===== src/rtl/mpu_fault_queue.sv =====
// Fault capture FIFO between the MPU and the n-CLIC memory-exception handler.
// Records {addr, is_store, id} per faulting load/store and raises a level IRQ while non-empty.
module mpu_fault_queue #(
    parameter int DEPTH = 4
) (
    input  logic                     clk,
    input  logic                     reset,
    input  logic                     mem_fault,
    input  logic                     mem_valid,
    input  logic [15:0]              addr,
    input  logic [6:0]               op,
    input  logic [3:0]               id,
    input  logic                     pop,
    input  logic                     clear,
    output logic                     store_kill,
    output logic                     fault_irq,
    output logic [15:0]              head_addr,
    output logic                     head_is_store,
    output logic [3:0]               head_id,
    output logic [$clog2(DEPTH):0]   count,
    output logic                     overflow
);

    localparam int PW = $clog2(DEPTH);
    localparam int CW = PW + 1;
    localparam logic [6:0] OP_LOAD  = 7'b0000011;
    localparam logic [6:0] OP_STORE = 7'b0100011;

    typedef struct packed {
        logic [15:0] addr;
        logic        is_store;
        logic [3:0]  id;
    } fault_ent_t;

    fault_ent_t        mem [DEPTH];
    fault_ent_t        head;
    logic [PW-1:0]     wr_ptr, rd_ptr, wr_ptr_nxt, rd_ptr_nxt;
    logic [CW-1:0]     count_nxt;
    logic              overflow_nxt;
    logic              is_load, is_store, push, do_push, do_pop, full, empty;

    assign is_load    = (op == OP_LOAD);
    assign is_store   = (op == OP_STORE);
    assign push       = mem_valid & mem_fault & (is_load | is_store);
    // Kill must not wait on FIFO state: a dropped store still may not write memory.
    assign store_kill = mem_valid & mem_fault & is_store;

    assign full  = (count == CW'(DEPTH));
    assign empty = (count == '0);

    always_comb begin
        do_push      = 1'b0;
        do_pop       = 1'b0;
        wr_ptr_nxt   = wr_ptr;
        rd_ptr_nxt   = rd_ptr;
        count_nxt    = count;
        overflow_nxt = overflow;
        if (clear) begin
            wr_ptr_nxt   = '0;
            rd_ptr_nxt   = '0;
            count_nxt    = '0;
            overflow_nxt = 1'b0;
        end else begin
            do_pop  = pop & ~empty;
            // A same-cycle pop frees a slot, so a full FIFO still accepts the push.
            do_push = push & (~full | do_pop);
            if (push & full & ~do_pop)
                overflow_nxt = 1'b1;
            if (do_push)
                wr_ptr_nxt = wr_ptr + 1'b1;
            if (do_pop)
                rd_ptr_nxt = rd_ptr + 1'b1;
            count_nxt = count + CW'(do_push) - CW'(do_pop);
        end
    end

    always_ff @(posedge clk or negedge reset) begin
        if (!reset) begin
            wr_ptr    <= '0;
            rd_ptr    <= '0;
            count     <= '0;
            overflow  <= 1'b0;
            fault_irq <= 1'b0;
        end else begin
            wr_ptr    <= wr_ptr_nxt;
            rd_ptr    <= rd_ptr_nxt;
            count     <= count_nxt;
            overflow  <= overflow_nxt;
            fault_irq <= (count_nxt != '0);
        end
    end

    always_ff @(posedge clk) begin
        if (do_push)
            mem[wr_ptr] <= '{addr: addr, is_store: is_store, id: id};
    end

    assign head          = empty ? '0 : mem[rd_ptr];
    assign head_addr     = head.addr;
    assign head_is_store = head.is_store;
    assign head_id       = head.id;

endmodule


===== config.mk =====
export PLATFORM = asap7
export DESIGN_NAME = mpu_fault_queue
export DESIGN_NICKNAME = d
export VERILOG_FILES = /design/src/rtl/mpu_fault_queue.sv
export SDC_FILE = /design/constraint.sdc
export NUM_CORES = 1
export LEC_CHECK = 0
export BUFFER_PORTS_ARGS = -buffer_cell BUFx2_ASAP7_75t_R
export CORE_MARGIN = 0.5
export CORE_UTILIZATION = 40
export CORNER = BC
export DETAILED_ROUTE_END_ITERATION = 12
export SETUP_SLACK_MARGIN = 10.0
export SKIP_LAST_GASP = 1
export SYNTH_ARGS = -nofsm -noshare
export SYNTH_HDL_FRONTEND = slang
export SYNTH_SLANG_ARGS = --single-unit

===== constraint.sdc =====
# times in ps, capacitances in fF
create_clock -name clk -period 380 [get_ports clk]
set_input_delay 95 -clock clk [delete_from_list [all_inputs] [get_ports clk]]
set_output_delay 95 -clock clk [all_outputs]
set_load 10 [all_outputs]

==> impl_metrics.tcl, run 1 <==
set metrics [dict create \
    cts_tree "done" \
    place_congestion 0.513 \
    first_pass_iters 4 \
    drtIter0Drc 192 \
    synth_warnings 1 \
    cap_violations 0 \
    root_buffer "BUFx4" \
    cts.clk_slew.worst_paths_ps 20 \
    combPwrFrac_pct 49.3 \
    wl_m3_um 736 \
    yosys.area_share.simple_pct 22.9 \
    worst_slew_pin_slew_ps 178 \
    cp_top_family "compound AO/OA/AOI/OAI gates" \
    synthDominantCellAreaShare_pct 34.9 \
    rsz0062_at_grt "no" \
    postCtsResizedCells 0 \
    critPathKind "reg -> out" \
    fin_skew_ps 3.65 \
    cp_slowest_stage_delay_ps 56 \
    synth_top_flop_cell "DFFHQNx1" \
    syn_avg_cell_area_sq_um 0.128 \
    grt_overflow_total 0 \
    synth_area_leader_cell "DFFHQNx1" \
    grt_usage_pct 9.26 \
    die-area_sq_um 203 \
    grt_pass1_wl_um 2310 \
    synthTopCellsByCount "DFFHQNx1 (84), AND4x1 (80), AOI21x1 (80), INVx1 (74), BUFx2 (47)" \
    setup_tns_ps 0 \
    synth-async-reset-ratio_pct 9.68 \
    synth_comb_area_leader "compound AO/OA/AOI/OAI gates" \
    antenna_cells 0 \
    p_leak_nw 49.8 \
    num_vias 5174 \
    status "finished clean" \
    pwr_density_cell_mw_per_mm2 16900 \
    fill_cells 895 \
    p_int_w 0.000726 \
    synthXorXnorAreaFrac_pct 0.686 \
    whs_ps 36.0 \
    core_area_sq_um 171 \
    slew_headroom_pct 44.4 \
    grt_max_degree 83 \
    worstHoldPathType "reg -> reg" \
    finalCritPeriodShare_pct 91.0 \
    wl_per_cell_um 2.18 \
    ys_seq_area_share_pct 39.8 \
    p_sw_share_pct 44.0 \
    critPathMaxFanout 48 \
    synthCells 547 \
    rows 48 \
    h-tree-depth 3 \
    min_period_ps 346 \
    die_x_um 14.2 \
    die_h_um 14.2 \
    clkLatencyLatePin_ps 49 \
    max_freq_mhz 2890 \
    nets 618 \
    io_pins 60 \
    worstPathCellList "BUFx6f -> OA211x2 -> OA21x2 -> BUFx2" \
    detail-route-antenna-nets 0 \
    fin_ws_ps 34.1 \
    crit_arrival_ps 251 \
    cts_hold_buf 0 \
    cp_slowest_cell "DFFASRHQNx1" \
    post_drt_via_cell_ratio 7.56 \
    m4_length_um 118 \
    end_kind "output pin" \
    start_kind "flop" \
    postRouteWirelength_um 1490 \
    power.share.sequential_pct 30.1 \
    drt-m2-wl_um 601 \
    p_sw_w 0.000570 \
    final_max_slew_viol_count 0 \
    synth_cell_type_count 29 \
    synth_fa_ha_area_share_pct 0.291 \
    synth.ff_latch_count 93 \
    dp_worst_setup_slack_ps 63.5 \
    portBuffers 59 \
    cts_made_buffers 9 \
    critPathBufInv 2 \
    drive_gt1_share_pct 28.9 \
    drc 0 \
    hpwl_um 929 \
    cts_setup_buffers 0 \
    netlist_area_sq_um 70.1 \
    initial_core_util_pct 41.1 \
    synth_area_leaders "DFFHQNx1 (35%), AOI21x1 (13%), AND4x1 (12%), OA211x2 (7.2%), NAND2x1 (5.7%)" \
    syn2layout_area_growth_pct 9.63 \
    irDropWorstVdd_mv 3.52 \
    grt_pass1_vias 4664 \
    clockBufferDepth 2 \
    power_frac_clock_pct 20.6 \
    setup_violations 0 \
    cts.sinks 93 \
    finalHoldViolations 0 \
    synth_compound_area_share_pct 25.8 \
    yosysMostFrequentCell "DFFHQNx1" \
    crit_required_ps 285 \
]
state kept, by name, summed over array words and instances (netlist names):
name / cells
rd_ptr: 2
overflow: 1
mem: 84
fault_irq: 1
count: 3
wr_ptr: 2
stage by stage:
stage	instances	power, W	cell area, sq um	utilization (%)
5_1_grt	684	0.00133	76.9	45.0
3_5_place_dp	669	0.00105	74.7	43.8
4_1_cts	684	0.00130	76.9	45.0
2_1_floorplan	555	0.000932	70.5	-
3_3_place_gp	669	0.00104	74.7	43.8
6_report	684	0.00130	76.9	45.0
worst reg2reg max path: cells and delay by family (launching register included):
family                     cells  stage delay [ps]
buffers and inverters          2               45
AOI/OAI and AO/OA              1               23
and+or+nand+nor                3               60
adders and majority gates      1               20
xor gates and xnor gates       2               53
DFF                            1               61
worst paths after layout:
check / depth (start not counted) / to / startpoint / slack [ps]
max: 4 / head_addr[10] / rd_ptr[0] / 34
min: 1 / mem[3][10] / mem[3][10] / 36
max reg2reg: 9 / fault_irq / count[1] / 108
min reg2reg: 1 / mem[3][10] / mem[3][10] / 36
max in group asynchronous: 1 / rd_ptr[1] / reset / 326
min in group asynchronous: 1 / overflow / reset / 41
power by group through the flow:
| stage | Clock [W] | Sequential (W) | Combinational [W] |
|---|---|---|---|
| 6_report | 0.000267 | 0.000390 | 0.000639 |
| 5_1_grt | 0.000281 | 0.000391 | 0.000657 |
| 3_3_place_gp | 0 | 0.000404 | 0.000640 |
| 3_5_place_dp | 0 | 0.000405 | 0.000643 |
| 4_1_cts | 0.000270 | 0.000390 | 0.000643 |
| 2_1_floorplan | 0 | 0.000403 | 0.000530 |
logic make-up after synthesis:
| kind of cell | after synthesis |
|---|---|
| xor+xnor | 3 |
| other cells | 1 |
| simple gates | 165 |
| buf+inv | 127 |
| fa+ha+maj | 1 |
| compound gates | 157 |
| flops | 93 |
cell type report:
type,instances,area [sq um],area share (%)
tie,9,0.394,0.512
sequential,93,27.9,36.3
inverter,75,3.30,4.29
multi-input combinational,326,35.0,45.6
tap,96,2.80,3.64
timing repair buffer,70,5.32,6.92
clock inverter,1,0.0729,0.0948
clock buffer,14,2.06,2.67
layer usage:
metal	GRT usage, %	part of all wire (%)
M7	0	0
M6	0	0
M5	2.33	2.1
M4	2.38	7.9
M3	18.4	49
M2	21.9	40
layout by cell type, fill, tap and decap left out, types with 2 or more instances in the layout:
cell type / Yosys / layout
BUFx3: 2 / 10
OA211x2: 43 / 43
AOI21x1: 80 / 80
OA21x2: 28 / 28
INVx1: 74 / 74
AO21x1: 3 / 3
OR4x1: 7 / 6
XNOR2x2: 3 / 3
DFFHQNx1: 84 / 84
OR5x1: 6 / 6
BUFx4f: 0 / 2
NAND2x1: 46 / 46
AND2x2: 5 / 5
DFFASRHQNx1: 9 / 9
NOR2x1: 4 / 4
AND4x1: 80 / 80
TIEHIx1: 1 / 9
BUFx4: 0 / 9
BUFx2: 47 / 59
BUFx12: 0 / 2
OR3x1: 3 / 3
AND3x1: 10 / 10
Power figures use the tool's default switching activity.
==> inputs of run 2 (changes only) <==
CTS_BUF_LIST = BUFx16f_ASAP7_75t_R   (was unset)
==> run 2 against run 1 <==
Net effect:
- final area rose by 1.8%
- global-route usage barely moved
- power rose by 10%
- maximum frequency rose by 4.4%
- utilization rose by 0.81 points
- combinational power barely moved
- non-clock buffer count did not move
- clock skew fell by 0.31 ps
==> impl_metrics.tcl, run 2 (synthesis results as in run 1) <==
set metrics [dict create \
    status "finished clean" \
    post_drt_via_cell_ratio 7.53 \
    mostFrequentLayoutCells "DFFHQNx1 (84), AND4x1 (80), AOI21x1 (80)" \
    pwr_density_cell_mw_per_mm2 18300 \
    drt-m2-wl_um 608 \
    rsz0062_at_grt "no" \
    fin_ws_ps 48.8 \
    die_h_um 14.2 \
    cts_tree "done" \
    irDropWorstVdd_mv 4.62 \
    die-area_sq_um 203 \
    drc 0 \
    finalCritPeriodShare_pct 87.2 \
    final_max_slew_viol_count 0 \
    place_congestion 0.513 \
    detail-route-antenna-nets 0 \
    first_pass_iters 4 \
    rows 48 \
    fin_skew_ps 3.34 \
    p_leak_nw 51.4 \
    die_x_um 14.2 \
    slew_headroom_pct 40.8 \
    clkLatencyLatePin_ps 38 \
    grt_overflow_total 0 \
    layout_commonest_cell "DFFHQNx1" \
    cts_made_buffers 9 \
    wl_m3_um 733 \
    grt_usage_pct 9.25 \
    antenna_cells 0 \
    portBuffers 59 \
    setup_violations 0 \
    critPathKind "reg -> out" \
    start_kind "flop" \
    initial_core_util_pct 41.1 \
    min_period_ps 331 \
    hpwl_um 929 \
    h-tree-depth 3 \
    drive_gt1_share_pct 28.9 \
    largest_register "mem" \
    grt_max_degree 83 \
    num_vias 5151 \
    wl_per_cell_um 2.17 \
    syn2layout_area_growth_pct 11.6 \
    core_area_sq_um 171 \
    worstHoldPathType "reg -> reg" \
    largest_reg_flops 84 \
    cts.clk_slew.worst_paths_ps 9 \
    top_regs "mem (84), count (3)" \
    worst_slew_pin_slew_ps 189 \
    finalHoldViolations 0 \
    cap_violations 0 \
    grt_pass1_vias 4681 \
    drtIter0Drc 181 \
    io_pins 60 \
    nets 618 \
    max_freq_mhz 3020 \
    cts.sinks 93 \
    clockBufferDepth 2 \
    critPathMaxFanout 48 \
    cts_setup_buffers 0 \
    setup_tns_ps 0 \
    grt_pass1_wl_um 2320 \
    root_buffer "BUFx16f" \
    end_kind "output pin" \
    crit_arrival_ps 236 \
    crit_required_ps 285 \
    dp_worst_setup_slack_ps 63.5 \
    dp_cells 669 \
    postCtsResizedCells 0 \
    postRouteWirelength_um 1490 \
    cts_hold_buf 0 \
    m4_length_um 112 \
    instances_no_fill 684 \
]
[run 2: cell types whose count changed in the layout (fill, tap and decap cells not counted), sizes merged]
| cell | before | now |
|---|---|---|
| BUF | 84 | 80 |
| INV | 76 | 80 |
[run 2: final cells by class]
type / instances / area [sq um]
Tie cell: 9 / 0.394
Sequential cell: 93 / 27.9
Timing Repair Buffer: 70 / 5.32
Multi-Input combinational cell: 326 / 35.0
Inverter: 75 / 3.30
Tap cell: 96 / 2.80
Clock buffer: 10 / 3.21
Fill cell: 886 / 92.5
Clock inverter: 5 / 0.306
[run 2: worst max-delay path, cell delays in order, from the launching register on]
cell         delay [ps]
DFFASRHQNx1          53
BUFx6f               28
OA211x2              43
OA21x2               17
BUFx2                25
[run 2: worst paths after layout]
check	startpoint	end	slack (ps)	cells after the start
worst max-delay path	rd_ptr[0]	head_addr[10]	49	4
worst min-delay path	mem[3][16]	mem[3][16]	36	1
worst max register to register	count[1]	fault_irq	108	9
worst min register to register	mem[3][16]	mem[3][16]	36	1
max in group asynchronous	reset	rd_ptr[0]	311	1
min in group asynchronous	reset	overflow	55	1
[run 2: layer usage]
layer  vias up  global-route usage [%]  part of all wire (%)
M4          39                    2.20                   7.5
M5           0                    2.39                   2.2
M1        1991                       -                     -
M6           0                       0                     0
M2        2851                    22.0                    41
M3         270                    18.3                    49
M7           -                       0                     0
[run 2: where the power goes]
| group | switching, W | total (W) | leakage, nW | internal (W) |
|---|---|---|---|---|
| clock network | 0.000152 | 0.000395 | 3.44 | 0.000243 |
| logic | 0.000429 | 0.000639 | 36.4 | 0.000210 |
| registers | 0.0000144 | 0.000395 | 11.6 | 0.000380 |
| total | 0.000595 | 0.00143 | 51.4 | 0.000833 |
[run 2: metrics by stage]
| stage | power (W) | area [sq um] | util, % | hold WS [ps] |
|---|---|---|---|---|
| after floorplan | 0.000932 | 70.5 | - | 35.2 |
| after global placement | 0.00104 | 74.7 | 43.8 | 35.9 |
| after detailed placement | 0.00105 | 74.7 | 43.8 | 36.2 |
| after CTS | 0.00144 | 78.3 | 45.8 | 36.5 |
| after global routing | 0.00146 | 78.3 | 45.8 | 37.0 |
| final | 0.00143 | 78.3 | 45.8 | 36.1 |
==> inputs of run 3 (changes only) <==
CORE_MARGIN = unset   (was 0.5)
CORE_UTILIZATION = 55   (was 40)
PLACE_DENSITY = 0.77   (was unset)
==> run 3 against run 2 <==
Net effect:
- flip-flop and latch count is the same
- final area shrank 0.65%
- sequential power about the same
- clock-buffer cell count decreased by 1
- worst setup slack got worse by 32 ps
- critical path depth unchanged
- die area shrank 13%
- routed wire length shrank 4.2%
==> impl_metrics.tcl, run 3 (synthesis results as in run 1) <==
set metrics [dict create \
    status "finished clean" \
    crit_arrival_ps 268 \
    die_x_um 13.3 \
    cts_setup_buffers 0 \
    largest_register "mem" \
    core_area_sq_um 124 \
    placed_area_sq_um 74.4 \
    end_kind "output pin" \
    final_max_slew_viol_count 0 \
    dp_worst_setup_slack_ps 63.5 \
    cts_hold_buf 0 \
    cts_tree "done" \
    crit_required_ps 285 \
    top_layer "M5" \
    initial_core_util_pct 56.4 \
    rows 41 \
    irDropWorstVdd_mv 11.3 \
    detail-route-antenna-nets 0 \
    finalCritPeriodShare_pct 95.6 \
    die-area_sq_um 177 \
    portBuffers 59 \
    postCtsResizedCells 0 \
    finalHoldViolations 0 \
    hpwl_um 928 \
    max_freq_mhz 2750 \
    grt_overflow_total 0 \
    design_area_sq_um 77.7 \
    wl_per_cell_um 2.13 \
    cts_made_buffers 9 \
    wl_m3_um 724 \
    finalPower_w 0.00141 \
    grt_pass1_vias 4663 \
    grt_pass1_wl_um 2260 \
    worst_slew_pin_slew_ps 170 \
    h-tree-depth 3 \
    cts.clk_slew.worst_paths_ps 11 \
    die_h_um 13.3 \
    layout_commonest_cell "DFFHQNx1" \
    rsz0062_at_grt "no" \
    worstHoldPathType "reg -> reg" \
    top_regs "mem (84), count (3)" \
    setup_violations 0 \
    pwr_density_cell_mw_per_mm2 18100 \
    largest_reg_flops 84 \
    setup_tns_ps 0 \
    cts.sinks 93 \
    first_pass_iters 4 \
    critPathMaxFanout 72 \
    mostFrequentLayoutCells "DFFHQNx1 (84), AND4x1 (80), AOI21x1 (80)" \
    grt_max_degree 83 \
    num_vias 5078 \
    drive_gt1_share_pct 28.8 \
    grt_usage_pct 9.80 \
    start_kind "flop" \
    post_drt_via_cell_ratio 7.59 \
    drtIter0Drc 114 \
    min_period_ps 363 \
    fin_ws_ps 16.9 \
    drt-m2-wl_um 520 \
    syn2layout_area_growth_pct 10.9 \
    io_pins 60 \
    clockBufferDepth 2 \
    slew_headroom_pct 46.9 \
    nets 617 \
    place_congestion 0.571 \
    clkLatencyLatePin_ps 38 \
    m4_length_um 125 \
    critPathKind "reg -> out" \
    antenna_cells 0 \
    postRouteWirelength_um 1430 \
    fin_skew_ps 3.55 \
    p_leak_nw 51.4 \
    cap_violations 0 \
    drc 0 \
    root_buffer "BUFx16f" \
]
## run 3: cell count changes in the layout (fill, tap and decap cells not counted)
cell and delta:
INVx6 +2, BUFx3 -3, INVx2 -2, BUFx16f -1, INVx3 +1, BUFx6f +2
## run 3: area by class of cell
class	count	area (sq um)
clock buffers	9	2.89
repair buffers	69	5.35
multi-input cells	326	35.0
inverters	75	3.30
tie cells	9	0.394
flip-flops and latches	93	27.9
fillers	669	46.6
clock inverters	6	0.496
well taps	82	2.39
## run 3: worst paths after layout
kind | depth (start not counted) | to | from | slack, ps
worst max-delay path | 4 | head_addr[13] | rd_ptr[0] | 17
worst min-delay path | 1 | mem[1][9] | mem[1][9] | 36
worst max register to register | 8 | fault_irq | count[1] | 113
worst min register to register | 1 | mem[1][9] | mem[1][9] | 36
max in group asynchronous | 1 | rd_ptr[1] | reset | 311
min in group asynchronous | 1 | count[1] | reset | 55
## run 3: worst max-delay path, stage by stage (launching register included)
cell and delay, ps:
DFFASRHQNx1 55, BUFx6f 30, OA211x2 52, OA21x2 18, BUFx2 25
## run 3: per-layer routing
layer	vias to the layer above	global-route usage, %
M2	2755	22.6
M7	-	0
M1	1989	-
M6	0	0
M5	0	3.20
M3	273	20.2
M4	61	1.99
## run 3: power breakdown
part | total (W) | leakage [nW] | switching, W | internal [W]
Combinational | 0.000635 | 36.6 | 0.000429 | 0.000206
Sequential | 0.000395 | 11.6 | 0.0000145 | 0.000380
Clock | 0.000379 | 3.29 | 0.000155 | 0.000224
Total | 0.00141 | 51.4 | 0.000598 | 0.000810
## run 3: per-stage QoR
step,util (%),instances,hold slack (ps)
after floorplan,-,555,35.2
after global placement,59.8,654,35.9
after detailed placement,59.8,654,36.2
after CTS,62.5,669,36.5
after global routing,62.5,669,37.1
final,62.5,669,36.1
